$ cat src/rtl/spi_ram_ctrl.sv
`default_nettype none
// ============================================================================
//  Module   : spi_ram_ctrl
//  Purpose  : Single-port byte RAM with a 2-bit command decoder, fed by the
//             words an SPI slave receives. Read data is handed back to the
//             SPI slave and held valid for TX_HOLD cycles so it can be
//             serialised on MISO.
//  Ports    : clk       - system clock, rising edge
//             rst       - synchronous active-high reset
//             rx_valid  - one-cycle strobe, din holds a complete word
//             din[9:0]  - [9:8] opcode, [7:0] address or data payload
//             dout[7:0] - read data towards the SPI slave
//             tx_valid  - dout valid, high for exactly TX_HOLD cycles
//             cmd_err   - one-cycle pulse for a rejected command
//  Opcodes  : 00 write address, 01 write data, 10 read address, 11 read data
//  Options  : SPI_RAM_AUTO_INC_EN - when defined, the write address advances
//             after each accepted write-data command and the read address
//             after each accepted read-data command (both wrap at
//             MEM_DEPTH-1), enabling burst transfers.
//  Revision : 1.0 - initial release
// ============================================================================
module spi_ram_ctrl #(
   parameter int MEM_DEPTH = 256,
   parameter int ADDR_SIZE = 8,
   parameter int TX_HOLD   = 9
) (
   input  logic       clk,
   input  logic       rst,
   input  logic       rx_valid,
   input  logic [9:0] din,
   output logic [7:0] dout,
   output logic       tx_valid,
   output logic       cmd_err
);

   localparam logic [1:0]           OP_WR_ADDR  = 2'b00;
   localparam logic [1:0]           OP_WR_DATA  = 2'b01;
   localparam logic [1:0]           OP_RD_ADDR  = 2'b10;
   localparam logic [1:0]           OP_RD_DATA  = 2'b11;
   localparam logic [7:0]           HOLD_RELOAD = 8'(TX_HOLD - 1);
`ifdef SPI_RAM_AUTO_INC_EN
   localparam logic [ADDR_SIZE-1:0] ADDR_LAST   = ADDR_SIZE'(MEM_DEPTH - 1);
`endif

   typedef enum logic [0:0] {
      S_IDLE = 1'b0,
      S_TX   = 1'b1
   } state_t;

   logic [7:0]           mem [0:MEM_DEPTH-1];

   state_t               state_q,   state_d;
   logic [7:0]           dout_q,    dout_d;
   logic                 cmd_err_q, cmd_err_d;
   logic [ADDR_SIZE-1:0] wr_addr_q, wr_addr_d;
   logic [ADDR_SIZE-1:0] rd_addr_q, rd_addr_d;
   logic                 wr_ok_q,   wr_ok_d;
   logic                 rd_ok_q,   rd_ok_d;
   logic [7:0]           hold_q,    hold_d;

   logic                 w_mem_we;
   logic [1:0]           w_op;
   logic [7:0]           w_payload;
   logic                 w_in_range;

   assign w_op       = din[9:8];
   assign w_payload  = din[7:0];
   assign w_in_range = (int'(w_payload) < MEM_DEPTH);

`ifdef SPI_RAM_AUTO_INC_EN
   function automatic logic [ADDR_SIZE-1:0] f_next_addr(input logic [ADDR_SIZE-1:0] a);
      return (a == ADDR_LAST) ? '0 : a + ADDR_SIZE'(1);
   endfunction
`endif

   // --------------------------------------------------------------------
   // Next-state / command decode
   // --------------------------------------------------------------------
   always_comb begin
      state_d   = state_q;
      dout_d    = dout_q;
      cmd_err_d = 1'b0;
      wr_addr_d = wr_addr_q;
      rd_addr_d = rd_addr_q;
      wr_ok_d   = wr_ok_q;
      rd_ok_d   = rd_ok_q;
      hold_d    = hold_q;
      w_mem_we  = 1'b0;

      // Hold countdown; a read-data command below overrides it (reload).
      case (state_q)
         S_TX: begin
            if (hold_q == 8'd0) state_d = S_IDLE;
            else                hold_d  = hold_q - 8'd1;
         end
         default: ;
      endcase

      if (rx_valid) begin
         case (w_op)
            OP_WR_ADDR: begin
               if (w_in_range) begin
                  wr_addr_d = w_payload;
                  wr_ok_d   = 1'b1;
               end else begin
                  cmd_err_d = 1'b1;
               end
            end
            OP_WR_DATA: begin
               if (wr_ok_q) begin
                  w_mem_we = 1'b1;
`ifdef SPI_RAM_AUTO_INC_EN
                  wr_addr_d = f_next_addr(wr_addr_q);
`endif
               end else begin
                  cmd_err_d = 1'b1;
               end
            end
            OP_RD_ADDR: begin
               if (w_in_range) begin
                  rd_addr_d = w_payload;
                  rd_ok_d   = 1'b1;
               end else begin
                  cmd_err_d = 1'b1;
               end
            end
            OP_RD_DATA: begin
               if (rd_ok_q) begin
                  // Read uses the address before any auto-increment.
                  dout_d  = mem[rd_addr_q];
                  state_d = S_TX;
                  hold_d  = HOLD_RELOAD;
`ifdef SPI_RAM_AUTO_INC_EN
                  rd_addr_d = f_next_addr(rd_addr_q);
`endif
               end else begin
                  cmd_err_d = 1'b1;
               end
            end
            default: ;
         endcase
      end
   end

   // --------------------------------------------------------------------
   // State register
   // --------------------------------------------------------------------
   always_ff @(posedge clk) begin
      if (rst) begin
         state_q   <= S_IDLE;
         dout_q    <= 8'd0;
         cmd_err_q <= 1'b0;
         wr_addr_q <= '0;
         rd_addr_q <= '0;
         wr_ok_q   <= 1'b0;
         rd_ok_q   <= 1'b0;
         hold_q    <= 8'd0;
      end else begin
         state_q   <= state_d;
         dout_q    <= dout_d;
         cmd_err_q <= cmd_err_d;
         wr_addr_q <= wr_addr_d;
         rd_addr_q <= rd_addr_d;
         wr_ok_q   <= wr_ok_d;
         rd_ok_q   <= rd_ok_d;
         hold_q    <= hold_d;
      end
   end

   // RAM array is deliberately not reset; reset only blocks the write.
   always_ff @(posedge clk) begin
      if (!rst && w_mem_we) mem[wr_addr_q] <= w_payload;
   end

   assign dout     = dout_q;
   assign tx_valid = (state_q == S_TX);
   assign cmd_err  = cmd_err_q;

endmodule
`default_nettype wire

$ cat config.mk
export PLATFORM = asap7
export DESIGN_NAME = spi_ram_ctrl
export DESIGN_NICKNAME = d
export VERILOG_FILES = /design/src/rtl/spi_ram_ctrl.sv
export SDC_FILE = /design/constraint.sdc
export NUM_CORES = 2
export LEC_CHECK = 0
export BUFFER_PORTS_ARGS = -buffer_cell BUFx2_ASAP7_75t_R
export CAP_MARGIN = 20
export CORE_MARGIN = 1
export CORE_UTILIZATION = 68
export CORNER = TC
export DETAILED_ROUTE_END_ITERATION = 8
export GPL_ROUTABILITY_DRIVEN = 0
export MAX_ROUTING_LAYER = M5
export PLACE_DENSITY = 0.87
export SYNTH_ARGS = -nofsm -noshare
export SYNTH_HDL_FRONTEND = slang
export SYNTH_SLANG_ARGS = --single-unit
export TNS_END_PERCENT = 100
$ cat constraint.sdc
# times in ps, capacitances in fF
create_clock -name clk -period 730 [get_ports clk]
set_input_delay 36.5 -clock clk [delete_from_list [all_inputs] [get_ports clk]]
set_output_delay 36.5 -clock clk [all_outputs]
set_load 2 [all_outputs]
==> metrics.yaml <==
status:
  outcome: "finished, violations left"
  violations: "slew limit"
clock_network:
  root_buffer: "BUFx16f"
  cts_tree: "built"
  clk_path_buf_depth: 3
  hold_buffers: 31
  clk_pin_slew_ps: 17
  cts_max_level: 3
  worstSkewPairLatency_ps: 112
  ctsResizeCount: 0
  clkSinkCount: 2084
  cts_buffers: 105
  cts_setup_buffers: 0
detailed_routing:
  ant_nets: 0
  drt-m2-wl_mm: 11.1
  num_vias: 96704
  route.m3.wl_mm: 16.0
  drc: 0
  avgRoutedWirePerCell_um: 3.18
  drt_wl_total_mm: 33.9
  first_iter_violations: 2665
  drt_pass1_iterations: 5
  m4_length_mm: 5.84
  vias_per_cell: 9.08
critical_path:
  r2r-start: "rd_addr_q[0]"
  path_cells: "BUFx10 -> OR2x2 -> OA211x2 -> AOI211x1 -> OA33x2 -> AOI211x1 -> OA21x2 -> OR3x1 -> NAND3x1"
  end_kind: "register"
  cpPeakStageDelay_ps: 124
  cpMostUsedCell: "AOI211x1"
  critPathKind: "register to register"
  crit_arrival_ps: 688
  cp.required_ps: 819
  cp_max_fo: 165
  rrSetupSlack_ps: 130
  reg2reg_to: "dout[6]"
  worst_setup_path_start_kind: "register"
  rr_worst_depth: 9
  slowest_stage: "DFFHQNx3"
die:
  fp.dieW_um: 47.9
  die_area_um2: 2300
  start_util_pct: 68.5
  core_area_um2: 2090
  die_h_um: 47.9
  pin_count: 23
  rows: 169
cells_and_area:
  final_cell_mix: "DFFHQNx1, NAND2x1, AO21x1, OA21x2, NOR2x1"
  drive_gt1_share_pct: 31.5
  final_common_cell: "DFFHQNx1"
  syn_to_final_growth_pct: 0.376
  diodes: 0
  fin_nets: 10150
  fill_cells: 9470
  fin_area_um2: 1440
global_routing:
  use_m4_pct: 5.93
  grt_busiest_layer: "M2"
  grt_first_pass_wirelength_mm: 49.6
  grt_overflow: 0
  use_m2_pct: 40.5
  first_global_vias: 83588
  grt_max_degree: 166
  m3_usage_pct: 33.8
  grt_usage_pct: 22.1
sta:
  worst_slew_pin_slew_ps: 397
  fin_ws_ps: 130
  final_max_slew_viol_count: 117
  maxSlewHeadroom_pct: -24.2
  fin_crit_sh_pct: 82.2
  rsz0062_at_grt: "no"
  fin_crit_ps: 600
  skew_ps: 14.2
  finalSetupViolCount: 0
  hold_ws_ps: 17.8
  fin_setup_tns_ps: 0
  hold_violations: 0
  timing.fmax_ghz: 1.67
worst_hold_path:
  min_to: "mem[116][1]"
  worst_hold_path_type: "input port to register"
  min_from: "din[1]"
  min_path_cells: 4
placed_design:
  pre_cts_ws_ps: 164
  dp_hpwl_mm: 20.1
  io_buffers: 22
  dpl_cell_area_um2: 1380
synthesis:
  synth-simple-area-share_pct: 22.3
  syn_nets: 10967
  synth_xor_area_share_pct: 0.0224
  yosysSeqAreaShare_pct: 42.4
  synth_comb_area_leader: "compound AO/OA/AOI/OAI gates"
  syn_inst: 10954
  synthAdderAreaFrac_pct: 0
  ys_ff_latch: 2084
  synth_warnings: 1
  synth_top_cell_by_area: "DFFHQNx1"
  synth_compound_area_share_pct: 27.8
  avgSynthCellArea_um2: 0.131
  synth_top_area_share_pct: 42.4
  synthTopCellsByArea: "DFFHQNx1, NAND2x1, OA21x2"
  synth_cell_types: 44
  syn_area_um2: 1430
pwr:
  power.leakage_nw: 1500
  ir_drop_uv: 3170
  power-per-cell-area_nw_per_um2: 4840
  p_total_w: 0.00697
run:
  cap_violations: 0
synth_stat cells, drive strengths merged:
cell type  instances
AO221             66
AND2             478
AO211              4
AOI211           160
OAI22             38
INV              467
AO21            1282
AO222              3
OA33              63
OA21            1278
OR3               99
NAND3              4
AOI221             1
OA211            565
OAI21            147
OA221             45
OA31               6
AND5               1
OA22               7
OA222              2
OR5                6
NOR2             843
XNOR2              1
AO32              16
BUF             1087
AND4               3
OR2              375
AND3              53
AO33              15
AOI21             13
XOR2               1
OR4               61
DFFHQN          2084
NAND2           1680
final cells by class:
type | instances | area (um^2) | share of cell area [%]
multi-input cells | 7316 | 719 | 50.0
flip-flops and latches | 2084 | 608 | 42.2
clock buffers | 164 | 57.6 | 4.00
inverters | 467 | 20.8 | 1.45
repair buffers | 163 | 18.2 | 1.26
well taps | 423 | 12.3 | 0.857
clock inverters | 30 | 3.46 | 0.240
how the worst max path moves through the flow:
stage               slack [ps]  endpoint          from
finish                     130   dout[6]  rd_addr_q[0]
CTS                        168   dout[7]  rd_addr_q[2]
global route               139   dout[6]  rd_addr_q[0]
detailed placement         164   dout[4]  rd_addr_q[1]
global placement           164   dout[4]  rd_addr_q[1]
floorplan                  357   dout[6]  rd_addr_q[2]
metal layers:
layer	vias up	part of all wire (%)
M7	-	0
M1	35060	-
M2	52983	33
M5	0	2.5
M4	576	17
M6	0	0
M3	8085	47
metrics by stage:
stage / util (%) / std cells
finish: 68.8 / 10647
floorplan: - / 10954
detailed placement: 65.7 / 10420
global placement: 65.7 / 10420
CTS: 68.8 / 10645
global route: 68.8 / 10647
sequential cells by signal (all words and copies together) (netlist names):
signal,flops
cmd_err,1
dout,8
hold_q,8
mem,2048
rd_addr_q,8
rd_ok_q,1
tx_valid,1
wr_addr_q,8
wr_ok_q,1
power by group:
part	internal (W)	switching (W)	leakage (nW)
Combinational	0.000218	0.000319	960
Clock	0.00178	0.00121	95.8
Sequential	0.00341	0.0000310	444
kinds of logic (layout without fill, tap and decap cells):
family / count (synthesis) / after routing
simple gates: 3603 / 3603
buf+inv: 1554 / 824
compound gates: 3711 / 3711
flops: 2084 / 2084
xor+xnor: 2 / 2
critical path, delay by kind of cell (launching register included):
kind | cells | cell delay (ps)
simple gates | 3 | 123
buf+inv | 1 | 59
compound gates | 5 | 169
flops | 1 | 124
No activity file was read; power rests on OpenSTA's default activity.
